`src/rtl/fsk_tx_ctrl.sv`:
```
// fsk_tx_ctrl: byte-to-bit framing controller sequencing the FSK modulator.
// Frames each byte as [preamble] start, 8 data bits LSB-first, stop.
//
// Ports:
//   clk, rst     system clock, asynchronous active-high reset
//   data_in      byte to send, sampled on valid && ready
//   valid/ready  upstream byte handshake
//   abort        synchronous abort of the current frame/burst
//   x_out        modulator bit select (1 = mark, 0 = space)
//   tx_en        high while a frame is on air
//   busy         high in any state except IDLE
//   bit_strobe   one-cycle pulse on the first cycle of every bit
module fsk_tx_ctrl #(
    parameter int BIT_CYCLES    = 40,
    parameter int PREAMBLE_BITS = 8
) (
    input  logic       clk,
    input  logic       rst,
    input  logic [7:0] data_in,
    input  logic       valid,
    output logic       ready,
    input  logic       abort,
    output logic       x_out,
    output logic       tx_en,
    output logic       busy,
    output logic       bit_strobe
);

    localparam int CW = (BIT_CYCLES > 2) ? $clog2(BIT_CYCLES) : 1;
    localparam int PW = (PREAMBLE_BITS > 2) ? $clog2(PREAMBLE_BITS) : 1;

    localparam logic [CW-1:0] CYC_LAST = CW'(BIT_CYCLES - 1);
    localparam logic [CW-1:0] CYC_PEN  = CW'(BIT_CYCLES - 2);
    localparam logic [PW-1:0] PRE_LAST =
        PW'((PREAMBLE_BITS > 0) ? PREAMBLE_BITS - 1 : 0);
    localparam bit HAS_PRE = (PREAMBLE_BITS > 0);

    typedef enum logic [2:0] {
        S_IDLE,
        S_PREAMBLE,
        S_START,
        S_DATA,
        S_STOP
    } state_t;

    state_t        state, state_d;
    logic [CW-1:0] cyc, cyc_d;
    logic [PW-1:0] pcnt, pcnt_d;
    logic [2:0]    idx, idx_d;
    logic [7:0]    shift, shift_d;
    logic          x_d, tx_en_d, busy_d, ready_d, strobe_d;

    logic bit_end;
    logic hs;

    assign bit_end = (cyc == CYC_LAST);
    assign hs      = valid && ready;

    always_ff @(posedge clk or posedge rst) begin
        if (rst) begin
            state      <= S_IDLE;
            cyc        <= '0;
            pcnt       <= '0;
            idx        <= '0;
            shift      <= '0;
            x_out      <= 1'b1;
            tx_en      <= 1'b0;
            busy       <= 1'b0;
            ready      <= 1'b0;
            bit_strobe <= 1'b0;
        end else begin
            state      <= state_d;
            cyc        <= cyc_d;
            pcnt       <= pcnt_d;
            idx        <= idx_d;
            shift      <= shift_d;
            x_out      <= x_d;
            tx_en      <= tx_en_d;
            busy       <= busy_d;
            ready      <= ready_d;
            bit_strobe <= strobe_d;
        end
    end

    always_comb begin
        state_d  = state;
        pcnt_d   = pcnt;
        idx_d    = idx;
        shift_d  = shift;
        x_d      = x_out;
        tx_en_d  = tx_en;
        busy_d   = busy;
        ready_d  = ready;
        strobe_d = 1'b0;
        cyc_d    = '0;

        if (state != S_IDLE) begin
            cyc_d = bit_end ? '0 : cyc + CW'(1);
        end

        unique case (state)
            S_IDLE: begin
                x_d     = 1'b1;
                tx_en_d = 1'b0;
                busy_d  = 1'b0;
                ready_d = 1'b1;
                pcnt_d  = '0;
                idx_d   = '0;
                if (hs) begin
                    shift_d  = data_in;
                    ready_d  = 1'b0;
                    busy_d   = 1'b1;
                    tx_en_d  = 1'b1;
                    strobe_d = 1'b1;
                    if (HAS_PRE) begin
                        state_d = S_PREAMBLE;
                        x_d     = 1'b1;
                    end else begin
                        state_d = S_START;
                        x_d     = 1'b0;
                    end
                end
            end

            S_PREAMBLE: begin
                if (bit_end) begin
                    strobe_d = 1'b1;
                    if (pcnt == PRE_LAST) begin
                        state_d = S_START;
                        x_d     = 1'b0;
                    end else begin
                        // preamble bit k is 1 for even k
                        pcnt_d = pcnt + PW'(1);
                        x_d    = pcnt[0];
                    end
                end
            end

            S_START: begin
                if (bit_end) begin
                    strobe_d = 1'b1;
                    state_d  = S_DATA;
                    idx_d    = '0;
                    x_d      = shift[0];
                end
            end

            S_DATA: begin
                if (bit_end) begin
                    strobe_d = 1'b1;
                    shift_d  = {1'b0, shift[7:1]};
                    if (idx == 3'd7) begin
                        state_d = S_STOP;
                        x_d     = 1'b1;
                    end else begin
                        idx_d = idx + 3'd1;
                        x_d   = shift[1];
                    end
                end
            end

            S_STOP: begin
                // registered ready lands on the final STOP cycle only
                if (cyc == CYC_PEN) begin
                    ready_d = 1'b1;
                end
                if (bit_end) begin
                    if (hs) begin
                        shift_d  = data_in;
                        ready_d  = 1'b0;
                        strobe_d = 1'b1;
                        state_d  = S_START;
                        x_d      = 1'b0;
                    end else begin
                        state_d = S_IDLE;
                        x_d     = 1'b1;
                        tx_en_d = 1'b0;
                        busy_d  = 1'b0;
                        ready_d = 1'b1;
                    end
                end
            end

            default: begin
                state_d = S_IDLE;
                x_d     = 1'b1;
                tx_en_d = 1'b0;
                busy_d  = 1'b0;
                ready_d = 1'b0;
            end
        endcase

        // abort overrides everything, including a same-cycle handshake
        if (abort && state != S_IDLE) begin
            state_d  = S_IDLE;
            cyc_d    = '0;
            pcnt_d   = '0;
            idx_d    = '0;
            x_d      = 1'b1;
            tx_en_d  = 1'b0;
            busy_d   = 1'b0;
            ready_d  = 1'b1;
            strobe_d = 1'b0;
        end
    end

endmodule

```
`config.mk`:
```
export PLATFORM = asap7
export DESIGN_NAME = fsk_tx_ctrl
export DESIGN_NICKNAME = d
export VERILOG_FILES = /design/src/rtl/fsk_tx_ctrl.sv
export SDC_FILE = /design/constraint.sdc
export NUM_CORES = 1
export LEC_CHECK = 0
export BUFFER_PORTS_ARGS = -buffer_cell BUFx2_ASAP7_75t_R
export CORE_MARGIN = 1.5
export CORE_UTILIZATION = 64
export CORNER = TC
export DETAILED_ROUTE_END_ITERATION = 7
export PLACE_DENSITY = 0.86
export SKIP_LAST_GASP = 1
export SYNTH_ARGS = -nofsm -noshare
export SYNTH_HDL_FRONTEND = slang
export SYNTH_SLANG_ARGS = --single-unit
```
`constraint.sdc`:
```
# times in ps, capacitances in fF
create_clock -name clk -period 494 [get_ports clk]
set_clock_uncertainty 10 [all_clocks]
set_input_delay 24.7 -clock clk [delete_from_list [all_inputs] [get_ports clk]]
set_output_delay 24.7 -clock clk [all_outputs]
set_load 0.5 [all_outputs]
```
**After elaboration in Yosys (flattened, before gate mapping)**

Cells that the tools add are included.

- Equal/unequal tests: 22
- Reductions and logical operators: 15
- Shift-type cells: 0
- Add/subtract/negate cells: 3
- $mul: 0
- Muxes and demuxes: 48
- Magnitude comparators: 0
- Bitwise operators: 0
- Div/mod/pow operators: 0

Operator list:

| kind | count |
|---|---|
| $mux 3 | 15 |
| $ne 3x3->1 const B | 10 |
| $mux 8 | 3 |
| $pmux 8 s3 | 1 |
| $mux 1 | 18 |
| $mux 6 | 3 |
| $pmux 3 s5 | 1 |
| $eq 6x6->1 const B | 2 |
| $eq 3x3->1 const B | 3 |
| $pmux 1 s3 | 3 |
| $pmux 3 s3 | 1 |
| $reduce_and 3->1 | 3 |
| $reduce_bool 3->1 | 3 |
| $reduce_and 4->1 | 2 |
| $reduce_and 7->1 | 1 |
| $add 3x1->3 const B | 2 |
| $add 6x1->6 const B | 1 |
| $eq 3x2->1 const B | 2 |
| $pmux 3 s2 | 1 |
| $ne 2x2->1 const B | 2 |
| $ne 4x4->1 const B | 1 |
| $pmux 1 s4 | 1 |
| $reduce_bool 4->1 | 1 |
| $eq 3x1->1 const B | 1 |
| other kinds (6) | 7 |

- RAM bits: 0
- ROM bits: 0
- Output and inout bits: 5
- Latch bits: 0
- Register bits after elaboration: 27
- Bits of input ports: 12
- Memories: 0
- Logic and storage cells: 97

**Logic depth before layout (Yosys ltp)**

Gate-level depths: netlist of the first run.

- Depth after elaboration: 5
- Gate-level depth with buffers: 8
- Depth with buffers taken out: 5

**Worst setup path before layout of the first run**

Ideal clock, no wire load.

- Kind: flip-flop to flip-flop
- From: register state[0]
- To: register shift[0]
- Data required time: 458.2 ps
- Arrival time: 229.6 ps
- Stages on the path, launching flop included: 8
- Path buffers: 2
- Library setup time: 25.8 ps
- Period minus slack after synthesis: 265.4 ps
- Slack: 228.6 ps
- Path through: DFFASRHQNx1 -> BUFx6f -> AND2x4 -> AND3x2 -> OAI22x1 -> BUFx6f -> AOI211x1 -> AOI21x1

- Longest elaborated chain between the ends: 3
- Elaborated cells between the ends (all ways): 8
- Those cells by class: 4 x eq/ne; 1 x mux; 3 x reduce/logical

Ends and longest elaborated chain:

| element | RTL line | source |
|---|---|---|
| start, declared | 46 | `state_t state, state_d;` |
| start signal, assigned | 72 | `state <= state_d;` |
| $eq 3x2->1 (tied with other cells) | 101 | `unique case (state)` |
| $ne 2x2->1 (no line) / $reduce_bool 3->1 (equally long branches) | n/a |  |
| $reduce_and 3->1 (no line) | n/a |  |
| end signal, assigned | 76 | `shift <= shift_d;` |
| end, declared | 50 | `logic [7:0] shift, shift_d;` |

Several ways; a longest one is shown, not always the timed one.
A chain may end at the register's enable or synchronous reset.

**Worst setup path after layout of the first run**

- From: register state[0]
- To: register shift[6]

The elaborated chain is that of the path after synthesis.

==> out/results.tsv, run 1 <==
stage	metric	value	unit
clocking	cts_root_buffer	BUFx2	
sta	fmax	2.89	GHz
layout	multi_input_area	13.3	um^2
drt	drtAntennaViolNets	0	
layout	drive_above_1_share	0.345	
synth	synth-seq-area-share	0.401	
layout	final-seq-area	10.2	um^2
power	seq_power_share	0.363	
placed_design	dpl_cell_area	28.2	um^2
sta	fin_crit	346	ps
power	peakVddDrop	3030	uV
worst_setup_path	timing.setup.critical_path_class	flip-flop to flip-flop	
worst_setup_path	cp_max_fo	16	
placed_design	dp_hpwl	321	um
clocking	clkTransAtPathRegs	47	ps
worst_setup_path	end_kind	flip-flop	
layout	n_antenna_cell	0	
sta	drv_slew	0	
hold_path	holdCritPathClass	input port to flip-flop	
sta	fin_setup_tns	0	ps
clocking	htree_levels	1	
floorplanning	dieArea	86.7	um^2
placed_design	gp_congestion	0.497	
clocking	clkLatencyLatePin	52	ps
status	status	finished, final reports clean	
synth	syn_area	25.5	um^2
global_routing	grt_max_degree	28	
layout	fin_area	29.4	um^2
floorplanning	design.core.area	37.2	um^2
global_routing	grt_pass1_wl	749	um
sta	finalHoldViolations	0	
layout	syn_to_final_growth	15.4	%
power	internal-power	166	uW
run	max-cap-violations	0	
layout	final_nets	248	
clocking	clock_sinks	27	
drt	drt_iter0_drc	38	
sta	setup_viol	0	
clocking	cts_buffers	3	
drt	wl_per_cell	1.61	um
sta	worstMarginPinSlew	234	ps
power	leakagePower	0.0203	uW
power	p_sw	117	uW
drt	vias_per_cell	6.60	
floorplanning	start_util	0.685	
floorplanning	die_h	9.31	um
sta	rsz0062_at_grt	false	
global_routing	gr-usage-all-layers	0.0635	
floorplanning	rows	22	
synth	synth_cells	186	
worst_setup_path	timing.reg2reg.setup_slack	148	ps
drt	first_pass_iters	4	
synth	ys_ff_latch	27	
placed_design	numPortBuffers	16	
clocking	cts_tree	done	
synth	ys_types	34	
power	combPwrFrac	0.516	
global_routing	grt_overflow_total	0	
placed_design	dp.cells	264	
synth	postSynthAreaPerCell	0.137	um^2
drt	wirelength	449	um
sta	timing.final.crit_share	0.700	
floorplanning	die_w	9.31	um
worst_setup_path	start_kind	flip-flop	
global_routing	grt_pass1_vias	1696	
clocking	clk_path_buf_depth	2	
power	switching_share	0.412	
layout	fillers	180	
drt	drc	0	
layout	finalNonFillerCells	279	
floorplanning	io-pin-count	17	
drt	vias	1842	
power	power.share.clock	0.121	
power	p_per_area	9620	nW/um^2
synth	yosys_warnings	1	
sta	slew_headroom	0.270	
worst_setup_path	worstPathRequired	520	ps
worst_setup_path	critical_path_arrival	372	ps
clocking	cts-resized-gates	0	
==> stage by stage <==
stage	util	hold WS, ps	setup slack, ps	total power, uW
floorplan	-	21.1	229	239
global placement	0.758	39.8	169	245
detailed placement	0.758	40.7	162	248
CTS	0.791	7.58	153	282
global route	0.791	7.78	136	293
finish	0.791	8.57	148	283
==> kinds of logic (layout without fill, tap and decap cells) <==
kind of cell,count (synthesis),count (layout),synth area share
simple gates,69,69,0.253
buf+inv,29,52,0.0738
flops,27,27,0.401
other cells,1,27,0.00172
xor+xnor,3,3,0.0189
compound gates,57,57,0.252
==> cell usage in the layout, fill, tap and decap left out, types with 4 or more instances in the layout <==
cell	instances
OA21x2	18
AND3x1	5
BUFx2	30
AO21x1	16
INVx1	19
AND4x1	8
AOI21x1	5
NAND2x1	21
DFFASRHQNx1	27
NOR2x1	7
AND2x2	9
TIEHIx1	27
OR3x1	5
OR2x2	4
==> worst max-delay path: stages (launching register included) <==
cell and delay [ps]:
DFFASRHQNx1 107, INVx4 26, AND3x2 61, OAI22x1 66, NAND2x1 28, OA21x2 25
==> cell usage after synthesis <==
cell type     n  area (um^2)
AND2x2        9        0.787
AND2x4        2        0.292
AND3x1        5        0.437
AND3x2        2        0.204
AND4x1        8        0.816
AND4x2        1        0.117
AND5x1        1        0.117
AO211x2       1        0.233
AO21x1       16         1.40
AO22x1        2        0.262
AO31x2        1        0.233
AO32x1        2        0.233
AOI211x1      2        0.350
AOI21x1       5        0.583
BUFx2         4        0.292
BUFx6f        4        0.583
DFFASRHQNx1  27         10.2
INVx1        19        0.831
INVx4         2        0.175
NAND2x1      21         1.84
NOR2x1        7        0.612
OA211x2       3        0.350
OA21x2       18         1.84
OA22x2        3        0.437
OAI21x1       3        0.350
OAI22x1       1        0.146
OR2x2         4        0.350
OR3x1         5        0.437
OR3x2         1        0.102
OR4x1         1        0.102
OR5x1         2        0.233
TIEHIx1       1       0.0437
XNOR2x2       1        0.160
XOR2x2        2        0.321
==> flip-flops by register name (all words and copies together) (netlist names) <==
| name | cells |
|---|---|
| busy | 1 |
| idx | 3 |
| x_out | 1 |
| bit_strobe | 1 |
| pcnt | 3 |
| cyc | 6 |
| state | 3 |
| shift | 8 |
| ready | 1 |
==> power groups by stage <==
stage / combinational, uW / sequential [uW] / clock (uW)
2_1_floorplan: 144 / 95.1 / 0
4_1_cts: 145 / 103 / 34.6
3_3_place_gp: 141 / 104 / 0
6_report: 146 / 103 / 34.2
5_1_grt: 153 / 104 / 36.2
3_5_place_dp: 143 / 105 / 0
==> per-layer routing <==
| layer | up-vias | share of wire | wire [um] | global-route usage |
|---|---|---|---|---|
| M1 | 714 | - | - | - |
| M2 | 995 | 0.34 | 152 | 0.139 |
| M3 | 118 | 0.53 | 237 | 0.134 |
| M4 | 15 | 0.10 | 47 | 0.0158 |
| M5 | 0 | 0.027 | 12 | 0.0183 |
| M6 | 0 | 0 | 0 | 0 |
| M7 | - | 0 | 0 | 0 |
==> layout make-up <==
type	instances	area share
multi-input combinational	129	0.453
tie	27	0.0401
tap	44	0.0436
timing repair buffer	27	0.0669
clock buffer	4	0.0144
inverter	21	0.0342
sequential	27	0.348
==> final timing paths <==
path,cells after the start,endpoint,from
hold reg to reg,1,shift[0]$_DFFE_PP0P_,shift[0]$_DFFE_PP0P_
hold / removal,5,shift[7]$_DFFE_PP0P_,data_in[7]
min in group asynchronous,2,shift[7]$_DFFE_PP0P_,rst
setup reg to reg,5,shift[6]$_DFFE_PP0P_,state[0]$_DFFE_PP0P_
max in group asynchronous,2,x_out$_DFFE_PP1P_,rst
setup / recovery,5,shift[6]$_DFFE_PP0P_,state[0]$_DFFE_PP0P_
==> repair_timing <==
| action | CTS | global route |
|---|---|---|
| hold buffers | 11 | 0 |
| endpoints found under the setup margin | 0 | 0 |
| setup buffers | 0 | 0 |
| hold endpoints to repair | 9 | 0 |
Power figures use the tool's default switching activity.
==> run 2: changes to the inputs <==
CORE_UTILIZATION = 54   (was 64)
PLACE_DENSITY = 0.78   (was 0.86)
clock period = 280 ps   (was 494 ps; I/O delays follow)
==> run 2 against run 1 <==
Worst setup slack worse by 140 ps; total power is 82% higher; largest cell class unchanged; sequential cell count stayed put; non-clock buffer count is 18 higher; clock power is 42% higher; via count is 4.6% higher; cell area is 5.8% higher; register-to-register slack worse by 140 ps; final cell count is 8.6% higher; global-route usage is 0.40 points lower; count of clock-buffer cells in the layout stayed put.
==> out/results.tsv, run 2 (synthesis results as in run 1) <==
stage	metric	value	unit	change
clocking	cts_tree	done		unchanged
global_routing	grt_max_degree	17		was 28
clocking	cts_root_buffer	BUFx2		unchanged
floorplanning	die_h	9.87	um	was 9.31 um
power	p_sw	210	uW	was 117 uW
worst_setup_path	cp_top_family	buffers and inverters		was flip-flops
layout	multi_input_area	13.3	um^2	unchanged
worst_setup_path	cpPeakStageDelay	66	ps	was 107 ps
sta	timing.final.crit_share	0.971		was 0.700
clocking	clkTransAtPathRegs	46	ps	was 47 ps
power	internal-power	305	uW	was 166 uW
hold_path	hold_start	data_in[6]		was data_in[7]
global_routing	grt_overflow_total	0		unchanged
layout	reg_top3	shift: 8 flops, cyc: 6 flops		unchanged
global_routing	grt_pass1_wl	790	um	was 749 um
layout	largest_register_ff_count	8		unchanged
power	p_per_area	16500	nW/um^2	was 9620 nW/um^2
floorplanning	io-pin-count	17		unchanged
sta	fmax	3.68	GHz	was 2.89 GHz
sta	fin_setup_tns	0	ps	unchanged
layout	regMostFlops	shift		unchanged
hold_path	holdCritPathClass	input port to flip-flop		unchanged
floorplanning	rows	25		was 22
global_routing	grt_pass1_vias	1813		was 1,696
layout	syn_to_final_growth	22.2	%	was 15.4%
drt	first_pass_iters	3		was 4
worst_setup_path	start_kind	flip-flop		unchanged
drt	wl_m3	237	um	unchanged
status	status	finished, final reports clean		unchanged
worst_setup_path	cp-startpoint	state[0]$_DFFE_PP0P_		unchanged
clocking	clock_sinks	27		unchanged
layout	finalNonFillerCells	303		was 279
drt	drt_iter0_drc	32		was 38
drt	drc	0		unchanged
worst_setup_path	cpMaxStageDelayCell	DFFASRHQNx1		unchanged
layout	final_nets	266		was 248
worst_setup_path	critical_path_arrival	297	ps	was 372 ps
global_routing	gr-usage-all-layers	0.0594		was 0.0635
power	power.share.clock	0.094		was 0.121
placed_design	dp_hpwl	345	um	was 321 um
worst_setup_path	cp_cell_sequence	BUFx4f, AND2x4, AND3x2, OAI22x1, BUFx6f, AOI21x1, BUFx2, AOI21x1		was INVx4, AND3x2, OAI22x1, NAND2x1, OA21x2
drt	drtAntennaViolNets	0		unchanged
layout	final-seq-area	10.2	um^2	unchanged
power	leakagePower	0.0231	uW	was 0.0203 uW
placed_design	dp.cells	283		was 264
worst_setup_path	worst_path_most_repeated_cell	AOI21x1		
sta	worstMarginPinSlew	127	ps	was 234 ps
power	peakVddDrop	3840	uV	was 3030 uV
drt	wirelength	464	um	was 449 um
clocking	cts_buffers	3		unchanged
worst_setup_path	cp_num_buf_inv	3		was 1
sta	fin_crit	272	ps	was 346 ps
sta	finalHoldViolations	0		unchanged
worst_setup_path	r2r_start	state[0]$_DFFE_PP0P_		unchanged
sta	drv_slew	0		unchanged
power	seq_power_share	0.317		was 0.363
floorplanning	die_w	9.87	um	was 9.31 um
worst_setup_path	timing.setup.critical_path_class	flip-flop to flip-flop		unchanged
clocking	clk_path_buf_depth	2		unchanged
drt	vias_per_cell	6.36		was 6.60
drt	vias	1927		was 1,842
floorplanning	design.core.area	46.3	um^2	was 37.2 um^2
layout	drive_above_1_share	0.391		was 0.345
sta	setup_viol	0		unchanged
run	max-cap-violations	0		unchanged
layout	fillers	250		was 180
drt	routedLengthm2	173	um	was 152 um
clocking	htree_levels	1		unchanged
sta	rsz0062_at_grt	false		unchanged
power	switching_share	0.408		was 0.412
drt	route.m4.wl	36	um	was 47 um
power	fin_total_pwr	515	uW	was 283 uW
placed_design	gp_congestion	0.518		was 0.497
layout	n_antenna_cell	0		unchanged
clocking	clkLatencyLatePin	52	ps	about the same
floorplanning	start_util	0.551		was 0.685
drt	wl_per_cell	1.53	um	was 1.61 um
worst_setup_path	worstPathRequired	305	ps	was 520 ps
worst_setup_path	cp_max_fo	16		unchanged
power	combPwrFrac	0.589		was 0.516
layout	layout_common_cells	BUFx2 (34), DFFASRHQNx1 (27), TIEHIx1 (27), NAND2x1 (21), INVx1 (19)		was BUFx2 (30), DFFASRHQNx1 (27), TIEHIx1 (27), NAND2x1 (21), INVx1 (19)
floorplanning	dieArea	97.4	um^2	was 86.7 um^2
sta	slew_headroom	0.603		was 0.270
layout	layout_commonest_cell	BUFx2		unchanged
worst_setup_path	end_kind	flip-flop		unchanged
placed_design	numPortBuffers	16		unchanged
==> run 2: changes by cell type in the layout (fill, tap and decap cells not counted) <==
cell / previous run / this run
BUFx3: 0 / 12
BUFx10: 1 / 0
BUFx2: 30 / 34
BUFx6f: 0 / 2
BUFx4f: 0 / 1
==> run 2: path summary, 6_finish.rpt <==
check	cells past startpoint	to	slack (ps)
worst max-delay path	8	shift[7]$_DFFE_PP0P_	8
worst min-delay path	4	shift[6]$_DFFE_PP0P_	3
worst max register to register	8	shift[7]$_DFFE_PP0P_	8
worst min register to register	1	shift[0]$_DFFE_PP0P_	46
max in group asynchronous	5	bit_strobe$_DFF_PP0_	167
min in group asynchronous	4	shift[7]$_DFFE_PP0P_	7
==> run 2: layer usage <==
metal  GRT usage  part of all wire  vias to the layer above
M3         0.125              0.51                      100
M4        0.0144             0.078                       14
M6             0                 0                        0
M7             0                 0                        -
M5        0.0179             0.037                        0
M1             -                 -                      750
M2         0.130              0.37                     1063
==> run 2: power groups by stage <==
stage	registers, uW	logic (uW)	clock network [uW]
floorplan	168	255	0
global placement	170	285	0
detailed placement	170	287	0
CTS	163	299	49.4
global route	165	318	52.0
finish	163	303	48.6
==> run 2: per-stage QoR <==
stage,cell area (um^2),utilization,worst slack (ps),hold slack (ps)
after detailed placement,29.6,0.639,6.78,29.5
after global routing,31.2,0.673,0.780,2.46
final,31.2,0.673,8.16,3.00
after CTS,31.0,0.671,10.8,1.89
after floorplan,26.6,-,14.6,10.4
after global placement,29.6,0.639,10.8,29.1
==> run 2: cell type report <==
type                    instances  share of cell area
clock buffers                   4             0.00936
inverters                      21              0.0323
multi-input cells             129               0.428
flip-flops and latches         27               0.328
well taps                      50              0.0468
tie cells                      27              0.0379
repair buffers                 45               0.117
==> run 2: worst register-to-register path: stages (launching register included) <==
cell and delay, ps:
DFFASRHQNx1 66, BUFx4f 30, AND2x4 29, AND3x2 25, OAI22x1 18, BUFx6f 28
AOI21x1 17, BUFx2 21, AOI21x1 12
==> run 2: timing repair <==
item / 4_1_cts / 5_1_grt
setup buffers: 1 / 1
endpoints found under the hold margin: 26 / 0
gates resized for setup: 0 / 1
gates cloned: 0 / 0
endpoints found under the setup margin: 1 / 1
hold buffers: 14 / 0
==> run 3: changes to the inputs <==
CAP_MARGIN = 20   (was default)
CORE_UTILIZATION = 64   (was 54)
PLACE_DENSITY = 0.86   (was 0.78)
clock period = 335 ps   (was 280 ps; I/O delays follow)
==> run 3 against run 2 <==
Count of clock-buffer cells in the layout is the same; fmax shrank 8.3%; global-route usage grew 0.89 points; critical path type unchanged; routed wire length shrank 0.86%; worst setup slack gained 30 ps.
==> out/results.tsv, run 3 (synthesis results as in run 1) <==
stage	metric	value	unit	change
status	status	finished, final reports clean		unchanged
sta	setup_viol	0		unchanged
floorplanning	dieArea	86.7	um^2	was 97.4 um^2
clocking	clkTransAtPathRegs	47	ps	was 46 ps
drt	vias	1873		was 1,927
layout	final_nets	257		was 266
floorplanning	design.core.area	37.2	um^2	was 46.3 um^2
power	peakVddDrop	4290	uV	was 3840 uV
worst_setup_path	end_kind	flip-flop		unchanged
layout	layout_commonest_cell	BUFx2		unchanged
worst_setup_path	cpMaxStageDelayCell	DFFASRHQNx1		unchanged
sta	fin_crit	297	ps	was 272 ps
placed_design	dp_hpwl	346	um	was 345 um
sta	fmax	3.37	GHz	was 3.68 GHz
worst_setup_path	worstPathRequired	368	ps	was 305 ps
clocking	cts_setup_buffers	0		was 1
sta	drv_slew	0		unchanged
layout	syn_to_final_growth	18.5	%	was 22.2%
global_routing	grt_pass1_wl	799	um	was 790 um
drt	drt_iter0_drc	41		was 32
worst_setup_path	start_kind	flip-flop		unchanged
worst_setup_path	critical_path_arrival	329	ps	was 297 ps
layout	largest_register_ff_count	8		unchanged
sta	rsz0062_at_grt	false		unchanged
placed_design	gp_congestion	0.514		was 0.518
layout	finalNonFillerCells	288		was 303
layout	fillers	169		was 250
floorplanning	rows	22		was 25
clocking	cts_buffers	3		unchanged
clocking	hold_buffers	15		was 14
floorplanning	die_w	9.31	um	was 9.87 um
floorplanning	io-pin-count	17		unchanged
clocking	htree_levels	1		unchanged
drt	drtAntennaViolNets	0		unchanged
clocking	cts_tree	done		unchanged
worst_setup_path	cpPeakStageDelay	101	ps	was 66 ps
sta	worstMarginPinSlew	87.0	ps	was 127 ps
layout	reg_top3	shift: 8 flops, cyc: 6 flops		unchanged
global_routing	grt_pass1_vias	1794		was 1,813
global_routing	gr-usage-all-layers	0.0683		was 0.0594
layout	regMostFlops	shift		unchanged
drt	wl_per_cell	1.60	um	was 1.53 um
placed_design	dp.cells	269		was 283
power	p_per_area	14100	nW/um^2	was 16,500 nW/um^2
floorplanning	start_util	0.685		was 0.551
layout	final_core_util	0.812		was 0.673
floorplanning	die_h	9.31	um	was 9.87 um
layout	layout_common_cells	BUFx2 (34), DFFASRHQNx1 (27), TIEHIx1 (27), NAND2x1 (21), INVx1 (19)		unchanged
layout	multi_input_area	13.3	um^2	unchanged
clocking	clk_path_buf_depth	2		unchanged
global_routing	grt_max_degree	18		was 17
global_routing	grt_overflow_total	0		unchanged
worst_setup_path	timing.setup.critical_path_class	flip-flop to flip-flop		unchanged
clocking	clkLatencyLatePin	51	ps	was 52 ps
sta	finalHoldViolations	0		unchanged
run	max-cap-violations	0		unchanged
sta	fin_setup_tns	0	ps	unchanged
layout	final-seq-area	10.2	um^2	unchanged
drt	drc	0		unchanged
layout	n_antenna_cell	0		unchanged
clocking	cts-resized-gates	0		unchanged
drt	vias_per_cell	6.50		was 6.36
hold_path	holdCritPathClass	input port to flip-flop		unchanged
sta	slew_headroom	0.728		was 0.603
worst_setup_path	cp_max_fo	11		was 16
drt	first_pass_iters	3		unchanged
clocking	cts_root_buffer	BUFx2		unchanged
drt	wirelength	460	um	was 464 um
worst_setup_path	cp_cell_sequence	AND2x4, AND3x2, OAI22x1, BUFx6f, NAND2x1, OA21x2		was BUFx4f, AND2x4, AND3x2, OAI22x1, BUFx6f, AOI21x1, BUFx2, AOI21x1
placed_design	numPortBuffers	16		unchanged
clocking	clock_sinks	27		unchanged
layout	drive_above_1_share	0.369		was 0.391
power	leakagePower	0.0215	uW	was 0.0231 uW
sta	timing.final.crit_share	0.885		was 0.971
==> run 3: changes by cell type in the layout (fill, tap and decap cells not counted) <==
cell / delta
BUFx4f: -1
BUFx6f: -1
BUFx10: +1
BUFx3: -8
==> run 3: final timing paths <==
check / start / endpoint / slack (ps) / cells after the start
setup / recovery: state[1]$_DFFE_PP0P_ / shift[3]$_DFFE_PP0P_ / 38 / 6
hold / removal: data_in[7] / shift[7]$_DFFE_PP0P_ / 3 / 5
setup reg to reg: state[1]$_DFFE_PP0P_ / shift[3]$_DFFE_PP0P_ / 38 / 6
hold reg to reg: shift[0]$_DFFE_PP0P_ / shift[0]$_DFFE_PP0P_ / 46 / 1
max in group asynchronous: rst / pcnt[0]$_DFFE_PP0P_ / 219 / 6
min in group asynchronous: rst / cyc[2]$_DFF_PP0_ / 16 / 5
==> run 3: per-stage QoR <==
step / total power [uW] / cell area (um^2) / hold slack (ps) / setup slack (ps)
finish: 427 / 30.2 / 3.03 / 38.4
global placement: 370 / 28.7 / 29.3 / 47.2
detailed placement: 374 / 28.7 / 30.6 / 41.6
global route: 442 / 30.2 / 1.70 / 29.3
floorplan: 353 / 26.6 / 13.1 / 69.6
CTS: 426 / 30.2 / 0.979 / 39.1
==> run 3: per-layer routing <==
layer / up-vias / routed length (um) / track usage
M1: 732 / - / -
M2: 1005 / 157 / 0.148
M3: 122 / 237 / 0.143
M4: 14 / 49 / 0.0186
M5: 0 / 17 / 0.0227
M6: 0 / 0 / 0
M7: - / 0 / 0
==> run 3: area by class of cell <==
type	instances	share of cell area
clock buffer	4	0.0140
inverter	21	0.0333
multi-input combinational	129	0.441
sequential	27	0.339
tap	44	0.0425
tie	27	0.0391
timing repair buffer	36	0.0912
==> run 3: worst max-delay path: cells and delay by family, from the launching register on <==
family	cells	cell delay (ps)
buffers and inverters	1	34
flip-flops	1	101
AO/OA/AOI/OAI	2	53
AND/OR/NAND/NOR	3	87
==> run 3: where the power goes <==
part / internal, uW / switching [uW] / total [uW]
logic: 116 / 115 / 231
clock network: 21.8 / 28.2 / 50.1
registers: 115 / 30.1 / 145
total: 253 / 173 / 427
